This run uses the IHP SG13G2 PDK with a modified .lib file. The gates' delay, capacitance and power values were changed, so the results differ from those of the original IHP SG13G2. The other PDK files (.lef, .gds, wire RC) are unchanged.

File: src/rtl/chiffon_axi_pkg.sv
// Shared AXI encodings and the write-channel state type for the membus bridge.
package chiffon_axi_pkg;

   localparam logic [1:0] AXI_RESP_OKAY     = 2'b00;
   localparam logic [1:0] AXI_BURST_INCR    = 2'b01;
   localparam logic [3:0] AXI_CACHE_DEFAULT = 4'b0011;

   typedef enum logic [1:0] {IDLE, ADDR_DATA, WAIT_B} wstate_t;

endpackage

File: src/rtl/membus_axi_bridge_fifo.sv
// Small synchronous FIFO holding the lane index of each outstanding read.
module sync_fifo #(
   parameter int unsigned WIDTH = 1,
   parameter int unsigned DEPTH = 4
) (
   input  logic             clk,
   input  logic             rst,
   input  logic             push,
   input  logic [WIDTH-1:0] wdata,
   input  logic             pop,
   output logic [WIDTH-1:0] rdata
);

   localparam int unsigned PTR_W = (DEPTH > 1) ? $clog2(DEPTH) : 1;

   logic [WIDTH-1:0] mem [DEPTH];
   logic [PTR_W-1:0] wr_ptr, rd_ptr;

   function automatic logic [PTR_W-1:0] ptr_inc(input logic [PTR_W-1:0] p);
      return (p == PTR_W'(DEPTH - 1)) ? '0 : p + 1'b1;
   endfunction

   always_ff @(posedge clk or posedge rst) begin
      if (rst) begin
         wr_ptr <= '0;
         rd_ptr <= '0;
      end else begin
         if (push) wr_ptr <= ptr_inc(wr_ptr);
         if (pop)  rd_ptr <= ptr_inc(rd_ptr);
      end
   end

   always_ff @(posedge clk) begin
      if (push) mem[wr_ptr] <= wdata;
   end

   assign rdata = mem[rd_ptr];

endmodule

File: src/rtl/membus_axi_bridge.sv
// Core membus to AXI4 master bridge: in-order pipelined reads, single-beat writes,
// dram_base offset, byte-lane steering and a sticky bus-error flag.
module membus_axi_bridge
   import chiffon_axi_pkg::*;
#(
   parameter int unsigned AXI_ID_W        = 1,
   parameter int unsigned AXI_ADDR_W      = 32,
   parameter int unsigned AXI_DATA_W      = 32,
   parameter int unsigned MAX_OUTSTANDING = 4
) (
   input  logic                    ACLK,
   input  logic                    ARST,
   input  logic [31:0]             dram_base,
   input  logic                    mem_valid,
   output logic                    mem_ready,
   input  logic [31:0]             mem_addr,
   input  logic                    mem_wen,
   input  logic [31:0]             mem_wdata,
   input  logic [3:0]              mem_wmask,
   output logic                    mem_rvalid,
   output logic [31:0]             mem_rdata,
   output logic [AXI_ID_W-1:0]     M_AXI_AWID,
   output logic [AXI_ADDR_W-1:0]   M_AXI_AWADDR,
   output logic [7:0]              M_AXI_AWLEN,
   output logic [2:0]              M_AXI_AWSIZE,
   output logic [1:0]              M_AXI_AWBURST,
   output logic                    M_AXI_AWLOCK,
   output logic [3:0]              M_AXI_AWCACHE,
   output logic [2:0]              M_AXI_AWPROT,
   output logic [3:0]              M_AXI_AWQOS,
   output logic                    M_AXI_AWVALID,
   input  logic                    M_AXI_AWREADY,
   output logic [AXI_DATA_W-1:0]   M_AXI_WDATA,
   output logic [AXI_DATA_W/8-1:0] M_AXI_WSTRB,
   output logic                    M_AXI_WLAST,
   output logic                    M_AXI_WVALID,
   input  logic                    M_AXI_WREADY,
   input  logic [AXI_ID_W-1:0]     M_AXI_BID,
   input  logic [1:0]              M_AXI_BRESP,
   input  logic                    M_AXI_BVALID,
   output logic                    M_AXI_BREADY,
   output logic [AXI_ID_W-1:0]     M_AXI_ARID,
   output logic [AXI_ADDR_W-1:0]   M_AXI_ARADDR,
   output logic [7:0]              M_AXI_ARLEN,
   output logic [2:0]              M_AXI_ARSIZE,
   output logic [1:0]              M_AXI_ARBURST,
   output logic                    M_AXI_ARLOCK,
   output logic [3:0]              M_AXI_ARCACHE,
   output logic [2:0]              M_AXI_ARPROT,
   output logic [3:0]              M_AXI_ARQOS,
   output logic                    M_AXI_ARVALID,
   input  logic                    M_AXI_ARREADY,
   input  logic [AXI_ID_W-1:0]     M_AXI_RID,
   input  logic [AXI_DATA_W-1:0]   M_AXI_RDATA,
   input  logic [1:0]              M_AXI_RRESP,
   input  logic                    M_AXI_RLAST,
   input  logic                    M_AXI_RVALID,
   output logic                    M_AXI_RREADY,
   output logic                    err,
   output logic [31:0]             last_addr
);

   localparam int unsigned STRB_W = AXI_DATA_W / 8;
   localparam int unsigned SIZE   = $clog2(STRB_W);
   localparam int unsigned LANES  = AXI_DATA_W / 32;
   localparam int unsigned LANE_W = (LANES > 1) ? $clog2(LANES) : 1;
   localparam int unsigned CNT_W  = $clog2(MAX_OUTSTANDING + 1);

   wstate_t             wstate;
   logic [CNT_W-1:0]    rd_cnt;
   logic [31:0]         sum_addr, aligned_addr;
   logic [AXI_ADDR_W-1:0] axi_addr;
   logic [LANE_W-1:0]   req_lane, rsp_lane;
   logic                acc, rd_acc, wr_acc, r_hs, aw_done, w_done;
   logic                unused_inputs;

   assign sum_addr     = dram_base + mem_addr;
   assign aligned_addr = sum_addr & ~32'(STRB_W - 1);
   assign axi_addr     = AXI_ADDR_W'(aligned_addr);

   if (LANES > 1) begin : g_lane
      assign req_lane = sum_addr[SIZE-1:2];
   end else begin : g_no_lane
      assign req_lane = '0;
   end

   // Writes only start from an empty read pipe, so read and write completions never collide.
   assign mem_ready = ~M_AXI_ARVALID & (wstate == IDLE) & (rd_cnt < CNT_W'(MAX_OUTSTANDING))
                      & (~mem_wen | (rd_cnt == '0));
   assign acc    = mem_valid & mem_ready;
   assign rd_acc = acc & ~mem_wen;
   assign wr_acc = acc & mem_wen;

   assign M_AXI_RREADY = (rd_cnt != '0);
   assign r_hs         = M_AXI_RVALID & M_AXI_RREADY;
   assign aw_done      = ~M_AXI_AWVALID | M_AXI_AWREADY;
   assign w_done       = ~M_AXI_WVALID | M_AXI_WREADY;

   assign M_AXI_AWID    = '0;
   assign M_AXI_AWLEN   = 8'd0;
   assign M_AXI_AWSIZE  = 3'(SIZE);
   assign M_AXI_AWBURST = AXI_BURST_INCR;
   assign M_AXI_AWLOCK  = 1'b0;
   assign M_AXI_AWCACHE = AXI_CACHE_DEFAULT;
   assign M_AXI_AWPROT  = 3'd0;
   assign M_AXI_AWQOS   = 4'd0;
   assign M_AXI_WLAST   = 1'b1;
   assign M_AXI_ARID    = '0;
   assign M_AXI_ARLEN   = 8'd0;
   assign M_AXI_ARSIZE  = 3'(SIZE);
   assign M_AXI_ARBURST = AXI_BURST_INCR;
   assign M_AXI_ARLOCK  = 1'b0;
   assign M_AXI_ARCACHE = AXI_CACHE_DEFAULT;
   assign M_AXI_ARPROT  = 3'd0;
   assign M_AXI_ARQOS   = 4'd0;

   assign unused_inputs = ^{M_AXI_BID, M_AXI_RID, M_AXI_RLAST};

   sync_fifo #(
      .WIDTH (LANE_W),
      .DEPTH (MAX_OUTSTANDING)
   ) u_lane_fifo (
      .clk   (ACLK),
      .rst   (ARST),
      .push  (rd_acc),
      .wdata (req_lane),
      .pop   (r_hs),
      .rdata (rsp_lane)
   );

   always_ff @(posedge ACLK or posedge ARST) begin
      if (ARST) begin
         M_AXI_ARVALID <= 1'b0;
         M_AXI_ARADDR  <= '0;
         M_AXI_AWVALID <= 1'b0;
         M_AXI_AWADDR  <= '0;
         M_AXI_WVALID  <= 1'b0;
         M_AXI_WDATA   <= '0;
         M_AXI_WSTRB   <= '0;
         M_AXI_BREADY  <= 1'b0;
         wstate        <= IDLE;
         rd_cnt        <= '0;
         mem_rvalid    <= 1'b0;
         mem_rdata     <= '0;
         err           <= 1'b0;
         last_addr     <= '0;
      end else begin
         mem_rvalid <= 1'b0;
         if (acc) last_addr <= aligned_addr;

         if (rd_acc) begin
            M_AXI_ARVALID <= 1'b1;
            M_AXI_ARADDR  <= axi_addr;
         end else if (M_AXI_ARREADY) begin
            M_AXI_ARVALID <= 1'b0;
         end

         case ({rd_acc, r_hs})
            2'b10:   rd_cnt <= rd_cnt + 1'b1;
            2'b01:   rd_cnt <= rd_cnt - 1'b1;
            default: rd_cnt <= rd_cnt;
         endcase

         if (r_hs) begin
            mem_rvalid <= 1'b1;
            mem_rdata  <= M_AXI_RDATA[32'(rsp_lane) * 32 +: 32];
            if (M_AXI_RRESP != AXI_RESP_OKAY) err <= 1'b1;
         end

         case (wstate)
            IDLE: begin
               if (wr_acc) begin
                  M_AXI_AWVALID <= 1'b1;
                  M_AXI_WVALID  <= 1'b1;
                  M_AXI_AWADDR  <= axi_addr;
                  M_AXI_WDATA   <= {LANES{mem_wdata}};
                  M_AXI_WSTRB   <= STRB_W'(mem_wmask) << (32'(req_lane) * 4);
                  wstate        <= ADDR_DATA;
               end
            end
            ADDR_DATA: begin
               if (M_AXI_AWREADY) M_AXI_AWVALID <= 1'b0;
               if (M_AXI_WREADY)  M_AXI_WVALID  <= 1'b0;
               if (aw_done && w_done) begin
                  M_AXI_BREADY <= 1'b1;
                  wstate       <= WAIT_B;
               end
            end
            WAIT_B: begin
               if (M_AXI_BVALID) begin
                  M_AXI_BREADY <= 1'b0;
                  mem_rvalid   <= 1'b1;
                  mem_rdata    <= '0;
                  wstate       <= IDLE;
                  if (M_AXI_BRESP != AXI_RESP_OKAY) err <= 1'b1;
               end
            end
            default: wstate <= IDLE;
         endcase
      end
   end

endmodule

File: config.mk
export PLATFORM = ihp-sg13g2
export DESIGN_NAME = membus_axi_bridge
export DESIGN_NICKNAME = d
export VERILOG_FILES = /design/src/rtl/chiffon_axi_pkg.sv /design/src/rtl/membus_axi_bridge_fifo.sv /design/src/rtl/membus_axi_bridge.sv
export SDC_FILE = /design/constraint.sdc
export NUM_CORES = 1
export LEC_CHECK = 0
export ABC_AREA = 0
export ABC_CLOCK_PERIOD_IN_PS = 4100
export BUFFER_PORTS_ARGS = -buffer_cell sg13g2_buf_2
export CORE_UTILIZATION = 40
export DETAILED_ROUTE_END_ITERATION = 16
export GPL_TIMING_DRIVEN = 0
export LIB_FILES = /design/modified/sg13g2_stdcell_typ_1p20V_25C.lib
export PLACE_DENSITY = 0.71
export SLEW_MARGIN = 20
export SYNTH_ARGS = -nofsm -noshare
export SYNTH_HDL_FRONTEND = slang
export SYNTH_SLANG_ARGS = --single-unit
File: constraint.sdc
create_clock -name ACLK -period 4.1 [get_ports ACLK]
set_input_delay 0.82 -clock ACLK [delete_from_list [all_inputs] [get_ports ACLK]]
set_output_delay 0.82 -clock ACLK [all_outputs]
set_load 0.03 [all_outputs]
File: ihp-sg13g2_excerpts/config.mk
# Excerpt of ihp-sg13g2/config.mk
# The design's config.mk overrides what is set with ?=.
export DONT_USE_CELLS += \
sg13g2_lgcp_1 \
sg13g2_sighold \
sg13g2_slgcp_1 \
sg13g2_dfrbp_2
export MIN_ROUTING_LAYER    ?= Metal2
export MAX_ROUTING_LAYER    ?= Metal5
File: ihp-sg13g2_excerpts/tech.lef
# Excerpt of ihp-sg13g2/lef/sg13g2_tech.lef
LAYER Metal2
  TYPE ROUTING ;
  DIRECTION VERTICAL ;
  PITCH 0.48 ;
  WIDTH 0.20 ;
END Metal2
LAYER Metal3
  TYPE ROUTING ;
  DIRECTION HORIZONTAL ;
  PITCH 0.42 ;
  WIDTH 0.20 ;
END Metal3
LAYER Metal4
  TYPE ROUTING ;
  DIRECTION VERTICAL ;
  PITCH 0.48 ;
  WIDTH 0.20 ;
END Metal4
LAYER Metal5
  TYPE ROUTING ;
  DIRECTION HORIZONTAL ;
  PITCH 0.42 ;
  WIDTH 0.20 ;
END Metal5
# Excerpt of ihp-sg13g2/lef/sg13g2_stdcell.lef
SITE CoreSite
  CLASS CORE ;
  SIZE 0.48 BY 3.78 ;
END CoreSite
File: ihp-sg13g2_excerpts/setRC.tcl
# Excerpt of ihp-sg13g2/setRC.tcl
# Resistance in kohm and capacitance in pF, per um of wire. Final timing uses extracted values instead.
set_layer_rc -layer Metal2 -resistance 2.53519E-03 -capacitance 1.69121E-04
set_layer_rc -layer Metal3 -resistance 1.54329E-03 -capacitance 1.82832E-04
set_layer_rc -layer Metal4 -resistance 6.31424E-04 -capacitance 1.66454E-04
set_layer_rc -layer Metal5 -resistance 6.84051E-04 -capacitance 8.57431E-05
set_wire_rc -signal -resistance 2.07259E-03 -capacitance 1.73072E-04
set_wire_rc -clock -resistance 2.48603E-03 -capacitance 1.44812E-04
File: ihp-sg13g2_excerpts/modified/cells.lib
/* Modified .lib (not the original IHP SG13G2 values) */
/* Excerpt of the modified library that the flow read. It holds, for a selection of cell families,
   the type with the most total area after synthesis (run 1). It also covers part of the worst setup
   path after layout (run 1). Delay tables are given for some arcs of that path, cut to the rows and
   columns near its slews and loads. Where several tables fit an arc's edges, the slowest sets its
   delay; tables that set no delay on this path are left out. The other tables are samples, cut to
   their first index points. Everything else is left out. */
/* /design/modified/sg13g2_stdcell_typ_1p20V_25C.lib (modified) */
library (sg13g2_stdcell_typ_1p20V_25C) {
  delay_model : table_lookup;
  capacitive_load_unit (1,pf);
  leakage_power_unit : "1pW";
  time_unit : "1ns";
  voltage_unit : "1V";
  nom_voltage : 1.2;
  power_lut_template (POWER_7x7ds1) {
    variable_1 : input_transition_time;
    variable_2 : total_output_net_capacitance;
  }
  lu_table_template (TIMING_DELAY_7x7ds1) {
    variable_1 : input_net_transition;
    variable_2 : total_output_net_capacitance;
  }
  power_lut_template (passive_POWER_7x1ds1) {
    variable_1 : input_transition_time;
  }
  cell (sg13g2_a21o_1) {
    area : 12.7008;
    pin (X) {
      direction : "output";
      function : "((A1*A2)+B1)";
      timing () {
        related_pin : "A2";
        timing_sense : positive_unate;
        timing_type : combinational;
        when : "!B1";
        cell_fall (TIMING_DELAY_7x7ds1) {
          index_1 ("0.0186, 0.0966");
          index_2 ("0.001, 0.0234, 0.039");
          values ( \
            "0.0955253, 0.156781, 0.191152", \
            "0.125214, 0.187095, 0.221407" \
          );
        }
      }
    }
    pin (A1) {
      direction : "input";
      capacitance : 0.00211971;
      rise_capacitance : 0.00211378;
      fall_capacitance : 0.00212565;
    }
    pin (A2) {
      direction : "input";
      capacitance : 0.00218973;
      rise_capacitance : 0.00222408;
      fall_capacitance : 0.00215536;
    }
    pin (B1) {
      direction : "input";
      capacitance : 0.00205267;
      rise_capacitance : 0.00210285;
      fall_capacitance : 0.0020025;
    }
  }
  cell (sg13g2_a21oi_1) {
    area : 9.072;
    cell_leakage_power : 209.493;
    pin (Y) {
      direction : "output";
      function : "!((A1*A2)+B1)";
    }
    pin (A1) {
      direction : "input";
      capacitance : 0.00235086;
      rise_capacitance : 0.00232902;
      fall_capacitance : 0.0023727;
    }
    pin (A2) {
      direction : "input";
      capacitance : 0.0023786;
      rise_capacitance : 0.00241474;
      fall_capacitance : 0.00234246;
    }
    pin (B1) {
      direction : "input";
      capacitance : 0.00224507;
      rise_capacitance : 0.00230006;
      fall_capacitance : 0.00219008;
    }
  }
  cell (sg13g2_and2_1) {
    area : 9.072;
    cell_leakage_power : 206.415;
    pin (X) {
      direction : "output";
      function : "(A*B)";
      timing () {
        related_pin : "A";
        timing_sense : positive_unate;
        timing_type : combinational;
        cell_rise (TIMING_DELAY_7x7ds1) {
          index_1 ("0.0186, 0.0966, 0.174");
          index_2 ("0.001, 0.0234, 0.039");
          values ( \
            "0.0623196, 0.126977, 0.168058", \
            "0.092578, 0.15815, 0.19916", \
            "0.112434, 0.178783, 0.220005" \
          );
        }
      }
    }
    pin (A) {
      direction : "input";
      capacitance : 0.0021866;
      rise_capacitance : 0.00218816;
      fall_capacitance : 0.00218504;
    }
    pin (B) {
      direction : "input";
      capacitance : 0.00218106;
      rise_capacitance : 0.00222697;
      fall_capacitance : 0.00213516;
    }
  }
  cell (sg13g2_buf_1) {
    area : 7.2576;
    cell_leakage_power : 230.563;
    pin (X) {
      direction : "output";
      function : "A";
    }
    pin (A) {
      direction : "input";
      capacitance : 0.00190125;
      rise_capacitance : 0.00192589;
      fall_capacitance : 0.0018766;
    }
  }
  cell (sg13g2_buf_2) {
    area : 9.072;
    pin (X) {
      direction : "output";
      function : "A";
      timing () {
        related_pin : "A";
        timing_sense : positive_unate;
        timing_type : combinational;
        cell_fall (TIMING_DELAY_7x7ds1) {
          index_1 ("0.0186, 0.0966");
          index_2 ("0.001, 0.0468");
          values ( \
            "0.079362, 0.159338", \
            "0.126527, 0.208194" \
          );
        }
      }
    }
    pin (A) {
      direction : "input";
      capacitance : 0.00220018;
      rise_capacitance : 0.00223692;
      fall_capacitance : 0.00216344;
    }
  }
  cell (sg13g2_dfrbpq_1) {
    area : 48.9888;
    cell_leakage_power : 484.99;
    pin (Q) {
      direction : "output";
      function : "IQ";
      timing () {
        related_pin : "CLK";
        timing_sense : non_unate;
        timing_type : rising_edge;
        cell_rise (TIMING_DELAY_7x7ds1) {
          index_1 ("0.0186, 0.0966");
          index_2 ("0.001, 0.0234");
          values ( \
            "0.175069, 0.248143", \
            "0.217149, 0.290866" \
          );
        }
      }
    }
    pin (CLK) {
      direction : "input";
      capacitance : 0.00218805;
      rise_capacitance : 0.00234579;
      fall_capacitance : 0.00200402;
      internal_power () {
        rise_power (passive_POWER_7x1ds1) {
          index_1 ("0.0186, 0.0966, 0.174");
          values ( \
            "0.0115991, 0.0111935, 0.0112212" \
          );
        }
      }
    }
    pin (D) {
      direction : "input";
      capacitance : 0.0011215;
      rise_capacitance : 0.00111353;
      fall_capacitance : 0.00112948;
    }
    pin (RESET_B) {
      direction : "input";
      capacitance : 0.00401846;
      rise_capacitance : 0.00402631;
      fall_capacitance : 0.00401192;
    }
    ff (IQ,IQN) {
      clear : "RESET_B'";
      clocked_on : "CLK";
      next_state : "D";
    }
  }
  cell (sg13g2_inv_1) {
    area : 5.4432;
    cell_leakage_power : 95.1348;
    pin (Y) {
      direction : "output";
      function : "!(A)";
      timing () {
        related_pin : "A";
        timing_sense : negative_unate;
        timing_type : combinational;
        cell_rise (TIMING_DELAY_7x7ds1) {
          index_1 ("0.0186, 0.0966");
          index_2 ("0.001, 0.0234, 0.039");
          values ( \
            "0.0187139, 0.0772562, 0.116605", \
            "0.0362484, 0.115915, 0.156831" \
          );
        }
      }
    }
    pin (A) {
      direction : "input";
      capacitance : 0.00252336;
      rise_capacitance : 0.0025689;
      fall_capacitance : 0.00247782;
    }
  }
  cell (sg13g2_mux2_1) {
    area : 18.144;
    cell_leakage_power : 317.777;
    pin (X) {
      direction : "output";
      function : "(!S*A0)+(S*A1)";
      timing () {
        related_pin : "A0";
        timing_sense : positive_unate;
        timing_type : combinational;
        cell_rise (TIMING_DELAY_7x7ds1) {
          index_1 ("0.0186, 0.0966, 0.174");
          index_2 ("0.001, 0.0234");
          values ( \
            "0.0886492, 0.167891", \
            "0.128499, 0.208114", \
            "0.155616, 0.236233" \
          );
        }
      }
    }
    pin (A0) {
      direction : "input";
      capacitance : 0.00283616;
      rise_capacitance : 0.00287947;
      fall_capacitance : 0.00279284;
    }
    pin (A1) {
      direction : "input";
      capacitance : 0.0029423;
      rise_capacitance : 0.00298544;
      fall_capacitance : 0.00289917;
    }
    pin (S) {
      direction : "input";
      capacitance : 0.00515132;
      rise_capacitance : 0.00519852;
      fall_capacitance : 0.00510411;
    }
  }
  cell (sg13g2_nand2_1) {
    area : 7.2576;
    cell_leakage_power : 130.805;
    pin (Y) {
      direction : "output";
      function : "!(A*B)";
      internal_power () {
        related_pin : "B";
        rise_power (POWER_7x7ds1) {
          index_1 ("0.0186, 0.0966");
          index_2 ("0.001, 0.0234");
          values ( \
            "0.00210997, 0.00226955", \
            "0.00194495, 0.00212231" \
          );
        }
      }
    }
    pin (A) {
      direction : "input";
      capacitance : 0.00285707;
      rise_capacitance : 0.00289836;
      fall_capacitance : 0.00281578;
    }
    pin (B) {
      direction : "input";
      capacitance : 0.00294834;
      rise_capacitance : 0.00306507;
      fall_capacitance : 0.0028316;
    }
  }
  cell (sg13g2_nand4_1) {
    area : 10.8864;
    pin (Y) {
      direction : "output";
      function : "!(A*B*C*D)";
      timing () {
        related_pin : "C";
        timing_sense : negative_unate;
        timing_type : combinational;
        cell_fall (TIMING_DELAY_7x7ds1) {
          index_1 ("0.0186, 0.0966, 0.174");
          index_2 ("0.0234, 0.039");
          values ( \
            "0.20312, 0.299901", \
            "0.226811, 0.323921", \
            "0.247404, 0.345063" \
          );
        }
      }
    }
    pin (A) {
      direction : "input";
      capacitance : 0.00284232;
      rise_capacitance : 0.00287345;
      fall_capacitance : 0.00281118;
    }
    pin (B) {
      direction : "input";
      capacitance : 0.00298024;
      rise_capacitance : 0.00307591;
      fall_capacitance : 0.00288455;
    }
    pin (C) {
      direction : "input";
      capacitance : 0.00299878;
      rise_capacitance : 0.00310704;
      fall_capacitance : 0.00289052;
    }
    pin (D) {
      direction : "input";
      capacitance : 0.00296935;
      rise_capacitance : 0.00309006;
      fall_capacitance : 0.00284865;
    }
  }
  cell (sg13g2_nor2_1) {
    area : 7.2576;
    cell_leakage_power : 144.287;
    pin (Y) {
      direction : "output";
      function : "!(A+B)";
    }
    pin (A) {
      direction : "input";
      capacitance : 0.00240214;
      rise_capacitance : 0.00237962;
      fall_capacitance : 0.00242465;
    }
    pin (B) {
      direction : "input";
      capacitance : 0.00230606;
      rise_capacitance : 0.00236429;
      fall_capacitance : 0.00224782;
    }
  }
  cell (sg13g2_nor2_2) {
    area : 10.8864;
    pin (Y) {
      direction : "output";
      function : "!(A+B)";
      timing () {
        related_pin : "B";
        timing_sense : negative_unate;
        timing_type : combinational;
        cell_rise (TIMING_DELAY_7x7ds1) {
          index_1 ("0.174, 0.3294");
          index_2 ("0.0234, 0.039");
          values ( \
            "0.216561, 0.284649", \
            "0.274696, 0.357361" \
          );
        }
      }
    }
    pin (A) {
      direction : "input";
      capacitance : 0.00458462;
      rise_capacitance : 0.0045485;
      fall_capacitance : 0.00462074;
    }
    pin (B) {
      direction : "input";
      capacitance : 0.00442741;
      rise_capacitance : 0.00454338;
      fall_capacitance : 0.00431143;
    }
  }
  cell (sg13g2_o21ai_1) {
    area : 9.072;
    cell_leakage_power : 158.3;
    pin (Y) {
      direction : "output";
      function : "!((A1+A2)*B1)";
      timing () {
        related_pin : "A2";
        timing_sense : negative_unate;
        timing_type : combinational;
        cell_rise (TIMING_DELAY_7x7ds1) {
          index_1 ("0.0186, 0.0966, 0.174");
          index_2 ("0.001, 0.0234, 0.039");
          values ( \
            "0.0538051, 0.199055, 0.297837", \
            "0.0808656, 0.231833, 0.330939", \
            "0.0998586, 0.263851, 0.36336" \
          );
        }
      }
      internal_power () {
        related_pin : "B1";
        rise_power (POWER_7x7ds1) {
          index_1 ("0.0186, 0.0966");
          index_2 ("0.001, 0.0234, 0.039");
          values ( \
            "0.00115651, 0.00150723, 0.00150202", \
            "0.00105178, 0.00134604, 0.00137266" \
          );
        }
      }
    }
    pin (A1) {
      direction : "input";
      capacitance : 0.00323669;
      rise_capacitance : 0.00332561;
      fall_capacitance : 0.00314776;
    }
    pin (A2) {
      direction : "input";
      capacitance : 0.00320698;
      rise_capacitance : 0.00338644;
      fall_capacitance : 0.00302751;
    }
    pin (B1) {
      direction : "input";
      capacitance : 0.00308124;
      rise_capacitance : 0.00316764;
      fall_capacitance : 0.00299485;
    }
  }
  cell (sg13g2_or2_1) {
    area : 9.072;
    cell_leakage_power : 214.854;
    pin (X) {
      direction : "output";
      function : "(A+B)";
      timing () {
        related_pin : "A";
        timing_sense : positive_unate;
        timing_type : combinational;
        cell_rise (TIMING_DELAY_7x7ds1) {
          index_1 ("0.0186, 0.0966, 0.174");
          index_2 ("0.001, 0.0234, 0.039");
          values ( \
            "0.054112, 0.117447, 0.159143", \
            "0.0897892, 0.153627, 0.195373", \
            "0.112797, 0.177469, 0.219177" \
          );
        }
      }
    }
    pin (A) {
      direction : "input";
      capacitance : 0.00204906;
      rise_capacitance : 0.00204122;
      fall_capacitance : 0.0020569;
    }
    pin (B) {
      direction : "input";
      capacitance : 0.00190661;
      rise_capacitance : 0.00194964;
      fall_capacitance : 0.00186357;
    }
  }
  cell (sg13g2_tiehi) {
    area : 7.2576;
    cell_leakage_power : 88.8411;
    pin (L_HI) {
      direction : "output";
      function : "1";
    }
  }
  cell (sg13g2_xnor2_1) {
    area : 14.5152;
    cell_leakage_power : 346.685;
    pin (Y) {
      direction : "output";
      function : "!(A^B)";
      timing () {
        related_pin : "A";
        timing_sense : non_unate;
        timing_type : combinational;
        cell_fall (TIMING_DELAY_7x7ds1) {
          index_1 ("0.174, 0.3294");
          index_2 ("0.001, 0.0234");
          values ( \
            "0.075794, 0.167802", \
            "0.0962876, 0.209487" \
          );
        }
      }
    }
    pin (A) {
      direction : "input";
      capacitance : 0.00522826;
      rise_capacitance : 0.00525913;
      fall_capacitance : 0.0051974;
    }
    pin (B) {
      direction : "input";
      capacitance : 0.00473213;
      rise_capacitance : 0.00475194;
      fall_capacitance : 0.00471232;
    }
  }
}
# results with the modified .lib
# Use of the excerpt's cells after synthesis (run 1)
[synth_cell_usage]
columns = ["lib_cell", "count", "total_area_um2"]
rows = [
  ["dfrbpq_1", 169, 8279.1],
  ["nand2_1", 180, 1306.4],
  ["o21ai_1", 132, 1197.5],
  ["buf_1", 125, 907.2],
  ["mux2_1", 39, 707.6],
  ["a21oi_1", 74, 671.3],
  ["xnor2_1", 44, 638.7],
  ["nor2_1", 34, 246.8],
  ["inv_1", 26, 141.5],
  ["and2_1", 12, 108.9],
  ["a21o_1", 8, 101.6],
  ["buf_2", 7, 63.5],
  ["or2_1", 7, 63.5],
  ["nand4_1", 5, 54.4],
  ["nor2_2", 1, 10.9],
  ["tiehi", 1, 7.3],
  ["other types (17)", 105, 1233.6],
  ["total", 969, 15739.7],
]

# Cell delays on the worst setup path of the routed design (run 1)
# Loads are pin plus wire capacitance. Wire resistance can move a delay away from a plain table lookup.
[layout_launch]
path_type = "input -> register"
port_arrival_ns = 0.8200
[layout_path_arcs]
columns = ["lib_cell", "pins", "edge_in_out", "input_wire_delay_ns", "in_slew_ns", "load_pF", "arc_delay_ns"]
rows = [
  ["buf_2", "A -> X", "fall -> fall", 0.0000, 0.0001, 0.0060, 0.0768],
  ["a21o_1", "A2 -> X", "fall -> fall", 0.0000, 0.0284, 0.0064, 0.1140],
  ["a21o_1", "A2 -> X", "fall -> fall", 0.0000, 0.0342, 0.0120, 0.1316],
  ["o21ai_1", "A2 -> Y", "fall -> rise", 0.0002, 0.0501, 0.0188, 0.1821],
  ["a221oi_1", "A1 -> Y", "rise -> fall", 0.0004, 0.1969, 0.0104, 0.1605],
  ["buf_4", "A -> X", "fall -> fall", 0.0002, 0.1242, 0.0202, 0.1589],
  ["nor4_2", "A -> Y", "fall -> rise", 0.0003, 0.0430, 0.0187, 0.3016],
  ["nor4_2", "A -> Y", "rise -> fall", 0.0005, 0.2834, 0.0079, 0.1590],
  ["o21ai_1", "A1 -> Y", "fall -> rise", 0.0001, 0.1070, 0.0046, 0.1139],
  ["nand4_1", "C -> Y", "rise -> fall", 0.0000, 0.0811, 0.0256, 0.2352],
  ["nor2_2", "B -> Y", "fall -> rise", 0.0008, 0.2390, 0.0300, 0.2718],
  ["xnor2_1", "A -> Y", "rise -> fall", 0.0003, 0.2286, 0.0169, 0.1536],
  ["o21ai_1", "A1 -> Y", "fall -> rise", 0.0002, 0.1076, 0.0043, 0.1118],
]
[layout_path_end]
arrival_ns = 2.9939
t_required_ns = 4.4255
setup_slack_ns = 1.4316

# results with the modified .lib
==> impl_metrics.yaml, run 1 <==
job:
  maxCapViolations: 0
clocking:
  htreeDepth: 5
  cts_setup_buffers: 0
  numCtsBuffers: 49
  cts-root-buf: "buf_8"
  cts_buffer_depth: 3
  cts_hold_buf: 0
  cts.sinks: 169
  worstSkewPairLatency_ns: 0.48
  clkTransAtPathRegs_ns: 0.03
  cts_tree: "done"
  cts_resized: 0
die:
  fp.dieW_um: 233
  core_area_sq_mm: 0.0389
  rows: 52
  die-area_sq_mm: 0.0545
  start_util_pct: 40.5
  ios: 373
  num_tap_cells: 0
  die_h_um: 233
detailed_routing:
  avgViaCountPerCell: 5.61
  wl_per_cell_um: 29.7
  vias: 7974
  drt-metal2-wl_mm: 21.4
  drc: 0
  routed_wl_mm: 42.2
  metal3_length_mm: 20.1
  first_pass_iters: 5
  metal4_length_um: 693
  drt-initial-drc-count: 438
  ant_nets: 0
synthesis:
  ys.warnings.count: 1
  synth.cell_area_sq_mm: 0.0157
  ys_ff_latch: 169
  synth.distinct_cells: 33
  synth_ff_type: "dfrbpq_1"
  seq_area_frac_synth_pct: 52.6
  avgSynthCellArea_sq_um: 16.2
  netlist_instances: 969
setup_path:
  path_max_fanout: 7
  start_kind: "input port"
  worstPathRequired_ns: 4.43
  r2r_cells: 14
  arrival_ns: 2.99
  worst-r2r-setup-slack_ns: 1.52
  critPathKind: "input port to flop"
  crit_path_end_kind: "flop"
min_path:
  hp-class: "flop to flop"
  holdPathStages: 2
sta:
  rsz0062_at_grt: "no"
  slew_viol_final: 0
  setup_viol: 0
  period_share_pct: 65.1
  drv_fanout: 1
  worst_hold_slack_ns: 0.291
  max-slew-margin-rel_pct: 84.9
  fin_tns_setup_ns: 0
  worst_pin_slew_ns: 0.378
  hold_viol: 0
  fmax_ghz: 0.375
  finalCriticalPeriod_ns: 2.67
  setup_ws_ns: 1.43
  final.setup_skew_ns: 0.0188
placed_design:
  gp_congestion: 0.570
  preCtsSetupSlack_ns: 0.906
  port_buffers: 276
  place_hpwl_mm: 35.0
layout:
  n_fill_cell: 2248
  final-seq-area_sq_mm: 0.00828
  multi_input_area_sq_mm: 0.00625
  layout-drive-gt1-share_pct: 24.6
  final_nets: 1563
  final_util_pct: 53.2
  areaGrowthSynthToFinish_pct: 31.5
  diodes: 0
power_and_ir_drop:
  ir_drop_mv: 10.3
  leakage_uw: 1.96
  power_density_mw_per_mm2: 386
global_route:
  antenna_found_initial: 0
  globalRouteOverflowTotal: 0
  grt_start_max_net_pins: 17
  grt_pass1_wl_mm: 61.8
  grt_usage_pct: 10.0
  grt_pass1_vias: 8262
status:
  violations: "fanout limit"
  status: "finished with violations"
power by group:
part	total (uW)	internal, uW	switching, uW
clock	1780	1310	474
sequential	3700	3450	242
combinational	2510	897	1620
total	7990	5660	2330
placed cells by master (no fill, tap or decap):
cell and n:
tielo 50, buf_2 292, dfrbpq_1 169, a21oi_1 74, nand2_1 180, nor2_1 34, o21ai_1 132, or2_1 7
nor2_2 1, xnor2_1 44, nor4_1 9, nand4_1 5, a21o_1 8, nor3_2 1, buf_1 187, nor4_2 2
or3_1 3, a22oi_1 5, a221oi_1 8, mux2_1 39, buf_16 16, xor2_1 18, or4_1 2, nor3_1 9
tiehi 9, nor2b_1 5, nand3_1 18, nand2b_1 12, and3_1 2, buf_8 34, nand3b_1 5, buf_4 4
and2_1 12, inv_1 26
stage by stage:
step	instances	total power, uW	area [sq um]
global route	1422	8330	20700
CTS	1422	8020	20700
finish	1422	7990	20700
detailed placement	1364	6240	19100
global placement	1302	6160	18700
floorplan	1026	5170	16200
critical path, cell delays in order:
cell and delay (ns):
buf_2 0.08, a21o_1 0.11, a21o_1 0.13, o21ai_1 0.18, a221oi_1 0.16, buf_4 0.16
nor4_2 0.30, nor4_2 0.16, o21ai_1 0.11, nand4_1 0.24, nor2_2 0.27, xnor2_1 0.15
o21ai_1 0.11
state kept, by name, indices dropped and copies added, names as in the netlist:
name / count
err: 1
mem_rvalid: 1
last_addr: 30
M_AXI_WVALID: 1
M_AXI_WSTRB: 4
M_AXI_ARVALID: 1
M_AXI_WDATA: 32
M_AXI_ARADDR: 30
mem_rdata: 32
M_AXI_AWADDR: 30
M_AXI_BREADY: 1
rd_cnt: 3
M_AXI_AWVALID: 1
wstate: 2
cell type report:
type	instances	share of cell area [%]
plain buffers	137	5.09
flip-flops and latches	169	40.0
repair buffers	338	14.3
clock buffers	58	7.66
tie cells	59	2.07
multi-input cells	635	30.2
inverters	26	0.684
synthesized netlist by cell type, drive strengths merged, types with 7 or more instances:
cell,number,area (sq um)
buf,137,1050
or2,7,63.5
inv,26,142
nor3,10,98.0
xnor2,44,639
dfrbpq,169,8280
a21o,8,102
mux2,39,708
xor2,18,261
a221oi,8,116
and2,12,109
nor4,11,142
nand3,18,163
nor2,35,258
o21ai,132,1200
nand2,180,1310
nand2b,12,109
a21oi,74,671
final timing paths:
| kind | from | end |
|---|---|---|
| worst max-delay path | mem_addr[0] | M_AXI_AWADDR[29] |
| worst min-delay path | M_AXI_AWADDR[27] | M_AXI_AWADDR[27] |
| worst max register to register | rd_cnt[0] | M_AXI_AWADDR[12] |
| worst min register to register | M_AXI_AWADDR[27] | M_AXI_AWADDR[27] |
| max in group asynchronous | ARST | M_AXI_WDATA[15] |
| min in group asynchronous | ARST | rd_cnt[1] |
per-layer routing:
metal   vias to the layer above  track usage (%)  part of all wire (%)
Metal3                      115             16.8                    48
Metal1                     4152                -                     -
Metal5                        -                0                     0
Metal2                     3707             23.9                    51
Metal4                        0                0                   1.6
logic make-up after synthesis:
family | count (synthesis) | share of synthesized area [%]
xor gates and xnor gates | 62 | 5.72
AOI/OAI and AO/OA | 227 | 13.6
buffers and inverters | 163 | 7.59
and+or+nand+nor | 307 | 15.9
muxes | 39 | 4.50
other | 2 | 0.0922
DFF | 169 | 52.6
(Power assumes the default switching activity.)
==> run 2, diff against run 1 <==
--- a/config.mk
+++ b/config.mk
@@ -6,13 +6,13 @@
 export NUM_CORES = 1
 export LEC_CHECK = 0
 export ABC_AREA = 0
-export ABC_CLOCK_PERIOD_IN_PS = 4100
+export ABC_CLOCK_PERIOD_IN_PS = 2200
 export BUFFER_PORTS_ARGS = -buffer_cell sg13g2_buf_2
 export CORE_UTILIZATION = 40
 export DETAILED_ROUTE_END_ITERATION = 16
 export GPL_TIMING_DRIVEN = 0
 export LIB_FILES = /design/modified/sg13g2_stdcell_typ_1p20V_25C.lib
-export PLACE_DENSITY = 0.71
+export PLACE_DENSITY = 0.74
 export SLEW_MARGIN = 20
 export SYNTH_ARGS = -nofsm -noshare
 export SYNTH_HDL_FRONTEND = slang
==> constraint.sdc (replaced) <==
create_clock -name ACLK -period 2.2 [get_ports ACLK]
set_input_delay 0.44 -clock ACLK [delete_from_list [all_inputs] [get_ports ACLK]]
set_output_delay 0.44 -clock ACLK [all_outputs]
set_load 0.03 [all_outputs]
# results with the modified .lib
==> run 2 against run 1 <==
Against the previous run:
- the flow still finishes with violations (fanout limit)
- hold slack got worse by 0.17 ns
- sequential cell count unchanged
- critical path depth increased by 1
- worst setup slack got worse by 1.3 ns
- wire length increased by 1.9%
- cell count about the same
- clock-buffer cell count unchanged
- sequential power increased by 86%
- critical endpoint is now last_addr[30]
==> impl_metrics.yaml, run 2 (same netlist as run 1, synthesis figures left out) <==
sta:
  fmax_ghz: 0.485
  drv_fanout: 1
  worst_pin_slew_ns: 0.355
  max-slew-margin-rel_pct: 85.8
  final.setup_skew_ns: 0.0155
  hold_viol: 0
  slew_viol_final: 0
  period_share_pct: 93.7
  setup_viol: 0
  rsz0062_at_grt: "no"
  finalCriticalPeriod_ns: 2.06
job:
  maxCapViolations: 0
global_route:
  globalRouteOverflowTotal: 0
  grt_pass1_wl_mm: 63.0
  grt_usage_pct: 10.2
  grt_start_max_net_pins: 17
  grt_pass1_vias: 8203
  antenna_found_initial: 0
layout:
  final_cell_mix: "buf_2 (301), nand2_1 (179), buf_1 (172), dfrbpq_1 (169), o21ai_1 (132)"
  diodes: 0
  layout-drive-gt1-share_pct: 26.0
  final_common_cell: "buf_2"
  areaGrowthSynthToFinish_pct: 31.9
  final_util_pct: 53.4
  fin_area_sq_mm: 0.0208
  reg_top3: "M_AXI_WDATA (32), mem_rdata (32)"
  n_fill_cell: 2241
  final_nets: 1562
detailed_routing:
  highest_layer: "Metal5"
  wl_per_cell_um: 30.3
  drt-metal2-wl_mm: 22.5
  avgViaCountPerCell: 5.61
  metal4_length_um: 704
  ant_nets: 0
  routed_wl_mm: 43.0
  first_pass_iters: 4
  vias: 7968
  drt-initial-drc-count: 441
  metal3_length_mm: 19.8
  drc: 0
die:
  num_tap_cells: 0
  start_util_pct: 40.5
  rows: 52
  die_h_um: 233
  ios: 373
  die-area_sq_mm: 0.0545
  fp.dieW_um: 233
  core_area_sq_mm: 0.0389
setup_path:
  arrival_ns: 2.40
  critPathKind: "input port to flop"
  critPathMaxStageDelay_ns: 0.24
  crit_path_end_kind: "flop"
  critPathBufInv: 3
  crit_family: "simple AND/OR/NAND/NOR gates"
  slowest_stage: "nor4_2"
  crit_chain: "buf_2, a21o_1, a21o_1, o21ai_1, a221oi_1, buf_4, nor4_2, nor4_2, o21ai_1, nand4_1, nor2_2, buf_2, nand3b_1, nand3_1"
  path_max_fanout: 6
  worstPathRequired_ns: 2.54
  start_kind: "input port"
status:
  violations: "fanout limit"
  status: "finished with violations"
clocking:
  clkTransAtPathRegs_ns: 0.03
  cts_tree: "done"
  cts_hold_buf: 0
  cts_buffer_depth: 3
  cts-root-buf: "buf_8"
  worstSkewPairLatency_ns: 0.47
  numCtsBuffers: 49
  htreeDepth: 5
  cts.sinks: 169
power_and_ir_drop:
  power_density_mw_per_mm2: 720
  ir_drop_mv: 26.6
  leakage_uw: 1.95
placed_design:
  gp_congestion: 0.567
  place_hpwl_mm: 35.2
  dpl_cell_area_sq_mm: 0.0191
  port_buffers: 276
min_path:
  hp-class: "input port to flop"
-- run 2: changes by cell type in the layout (fill, tap and decap cells not counted), sizes merged --
cell and delta:
buf -1
-- run 2: what timing repair did --
| item | CTS | global route |
|---|---|---|
| resized for setup | 14 | 8 |
| cloned | 0 | 0 |
| setup endpoints to repair | 71 | 68 |
| endpoints found under the hold margin | 0 | 0 |
| setup buffers | 2 | 1 |
| pin swaps | 2 | 3 |
-- run 2: final cells by class --
cell class                 instances  area (sq um)  share of cell area, %
buffer                           134          1040                   4.99
clock buffer                      58          1590                   7.64
inverter                          26           145                  0.699
multi-input combinational        635          6270                   30.2
sequential                       169          8280                   39.9
tie                               59           428                   2.06
timing repair buffer             340          3020                   14.5
-- run 2: report_power, final --
group | internal [uW] | switching (uW)
registers | 6440 | 446
logic | 1700 | 3050
clock network | 2440 | 900
-- run 2: worst paths after layout --
path                                   from                to  slack [ns]  depth (start not counted)
setup / recovery                mem_addr[0]     last_addr[30]        0.14                         14
hold / removal                M_AXI_ARREADY     M_AXI_ARVALID        0.12                          2
setup reg to reg                  rd_cnt[0]   M_AXI_ARADDR[5]        0.17                         11
hold reg to reg            M_AXI_ARADDR[15]  M_AXI_ARADDR[15]        0.29                          2
max in group asynchronous              ARST   M_AXI_WDATA[27]        0.77                          6
min in group asynchronous              ARST   M_AXI_WDATA[26]        0.62                          4
-- run 2: metal layers --
metal	up-vias	GRT usage, %
Metal1	4144	-
Metal2	3701	24.8
Metal3	121	16.7
Metal4	2	0
Metal5	-	0
-- run 2: through the flow --
stage / hold WS, ns / power (uW) / cells / worst slack, ns / setup TNS (ns)
finish: 0.122 / 15000 / 1421 / 0.139 / 0
floorplan: 0.283 / 9610 / 1026 / 0.0819 / 0
CTS: 0.0992 / 15000 / 1421 / 0.0141 / 0
global route: 0.101 / 15600 / 1421 / 0.000397 / 0
global placement: 0.280 / 11400 / 1302 / -0.537 / -33.94
detailed placement: 0.283 / 11600 / 1363 / -0.618 / -23.20
==> run 3, diff against run 2 <==
--- a/config.mk
+++ b/config.mk
@@ -8,11 +8,14 @@
 export ABC_AREA = 0
 export ABC_CLOCK_PERIOD_IN_PS = 2200
 export BUFFER_PORTS_ARGS = -buffer_cell sg13g2_buf_2
+export CORE_MARGIN = 18
 export CORE_UTILIZATION = 40
+export CTS_BUF_LIST = sg13g2_buf_4
 export DETAILED_ROUTE_END_ITERATION = 16
 export GPL_TIMING_DRIVEN = 0
 export LIB_FILES = /design/modified/sg13g2_stdcell_typ_1p20V_25C.lib
 export PLACE_DENSITY = 0.74
+export REMOVE_ABC_BUFFERS = 1
 export SLEW_MARGIN = 20
 export SYNTH_ARGS = -nofsm -noshare
 export SYNTH_HDL_FRONTEND = slang
# results with the modified .lib
==> run 3 against run 2 <==
Against the previous run:
- the run still ends with fanout limit unresolved
- sequential cell count unchanged
- utilization decreased by 3.6 points
- fmax decreased by 2.2%
- wire length decreased by 4.6%
- die area increased by 0.86%
- non-clock buffer count decreased by 75
- final area fell by 6.7%
- clock-buffer cell count is 9 lower
- hold slack lost 0.052 ns
- sequential share of layout area grew 2.9 points
- worst setup slack got worse by 0.046 ns
==> impl_metrics.yaml, run 3 (same netlist as run 1, synthesis figures left out) <==
status:
  status: "finished with violations"
  violations: "fanout limit"
global_route:
  grt_usage_pct: 9.57
  grt_pass1_wl_mm: 59.7
  globalRouteOverflowTotal: 0
  grt_start_max_net_pins: 17
  antenna_found_initial: 0
  grt_pass1_vias: 7994
die:
  ios: 373
  rows: 52
  die_h_um: 234
  start_util_pct: 40.5
  die-area_sq_mm: 0.0549
  fp.dieW_um: 234
  core_area_sq_mm: 0.0389
  num_tap_cells: 0
sta:
  fmax_ghz: 0.475
  slew_viol_final: 0
  finalCriticalPeriod_ns: 2.11
  hold_viol: 0
  drv_fanout: 1
  max-slew-margin-rel_pct: 81.1
  worst_pin_slew_ns: 0.475
  setup_viol: 0
  worst_hold_slack_ns: 0.0697
  period_share_pct: 95.7
  final.setup_skew_ns: 0.0116
detailed_routing:
  avgViaCountPerCell: 5.76
  drt-initial-drc-count: 420
  metal3_length_mm: 19.4
  ant_nets: 0
  highest_layer: "Metal4"
  vias: 7758
  drt-metal2-wl_mm: 20.6
  drc: 0
  wl_per_cell_um: 30.5
  first_pass_iters: 4
  metal4_length_mm: 1.00
  routed_wl_mm: 41.0
min_path:
  hp-class: "input port to flop"
placed_design:
  gp_congestion: 0.580
  port_buffers: 310
  place_hpwl_mm: 33.4
  dpl_cell_area_sq_mm: 0.0185
clocking:
  htreeDepth: 5
  numCtsBuffers: 49
  cts-root-buf: "buf_4"
  clkTransAtPathRegs_ns: 0.06
  cts_hold_buf: 0
  cts_buffer_depth: 3
  cts.sinks: 169
  cts_tree: "done"
  worstSkewPairLatency_ns: 0.51
layout:
  fin_area_sq_mm: 0.0194
  final_nets: 1487
  layout-drive-gt1-share_pct: 28.1
  n_fill_cell: 2269
  final_util_pct: 49.8
  final-seq-area_sq_mm: 0.00828
  areaGrowthSynthToFinish_pct: 23.1
  diodes: 0
  final_common_cell: "buf_2"
  final_cell_mix: "buf_2 (319), nand2_1 (179), dfrbpq_1 (169), o21ai_1 (132), buf_1 (77)"
  multi_input_area_sq_mm: 0.00626
  reg_top3: "M_AXI_WDATA (32), mem_rdata (32)"
setup_path:
  critPathKind: "input port to flop"
  arrival_ns: 2.50
  crit_chain: "buf_2, a21o_1, a21o_1, o21ai_1, a221oi_1, nor4_2, nor4_2, o21ai_1, nand4_1, nor2_2, buf_2, nand3b_1, nand3_1"
  crit_family: "simple AND/OR/NAND/NOR gates"
  worstPathRequired_ns: 2.59
  slowest_stage: "nor4_2"
  critPathBufInv: 2
  crit_path_end_kind: "flop"
  path_max_fanout: 5
  start_kind: "input port"
  critPathMaxStageDelay_ns: 0.33
job:
  maxCapViolations: 0
power_and_ir_drop:
  ir_drop_mv: 17.0
  power_density_mw_per_mm2: 672
  leakage_uw: 2.03
[run 3: changes by cell type in the layout (fill, tap and decap cells not counted), sizes merged]
cell  previous run  this run
buf            532       448
inv             26        35
[run 3: worst paths after layout]
path / from / end / slack (ns) / cells after the start
max: mem_addr[0] / M_AXI_ARADDR[30] / 0.09 / 13
min: M_AXI_ARREADY / M_AXI_ARVALID / 0.07 / 2
max in group asynchronous: ARST / last_addr[26] / 0.49 / 7
max reg2reg: rd_cnt[0] / M_AXI_WDATA[1] / 0.21 / 11
min reg2reg: M_AXI_ARADDR[13] / M_AXI_ARADDR[13] / 0.30 / 2
min in group asynchronous: ARST / last_addr[19] / 0.63 / 3
[run 3: cell type report]
cell class / instances / area share (%)
Sequential cell: 169 / 42.7
Tie cell: 59 / 2.21
Multi-Input combinational cell: 635 / 32.3
Timing Repair Buffer: 399 / 18.0
Inverter: 26 / 0.740
Clock inverter: 9 / 0.253
Clock buffer: 49 / 3.67
[run 3: through the flow]
stage               setup WS [ns]  power [uW]   TNS, ns  std cells
finish                     0.0938       13000         0       1346
global route             -0.00834       13600  -0.00834       1346
CTS                        0.0105       13100         0       1342
detailed placement          -1.01       11500    -57.36       1285
global placement            -2.52       11400   -482.58       1199
floorplan                   -1.24        9550   -188.24        889
[run 3: timing repair]
action / 4_1_cts / 5_1_grt
endpoints found under the setup margin: 93 / 51
pin swaps: 2 / 3
setup buffers: 1 / 4
gates resized for setup: 8 / 9
[run 3: per-layer routing]
layer | track usage [%] | up-vias
Metal5 | 0 | -
Metal4 | 0.262 | 0
Metal3 | 15.8 | 142
Metal2 | 22.9 | 3628
Metal1 | - | 3988
[run 3: where the power goes]
part / total [uW] / internal [uW] / switching, uW
Sequential: 6850 / 6410 / 439
Clock: 1620 / 895 / 719
Combinational: 4550 / 1640 / 2900
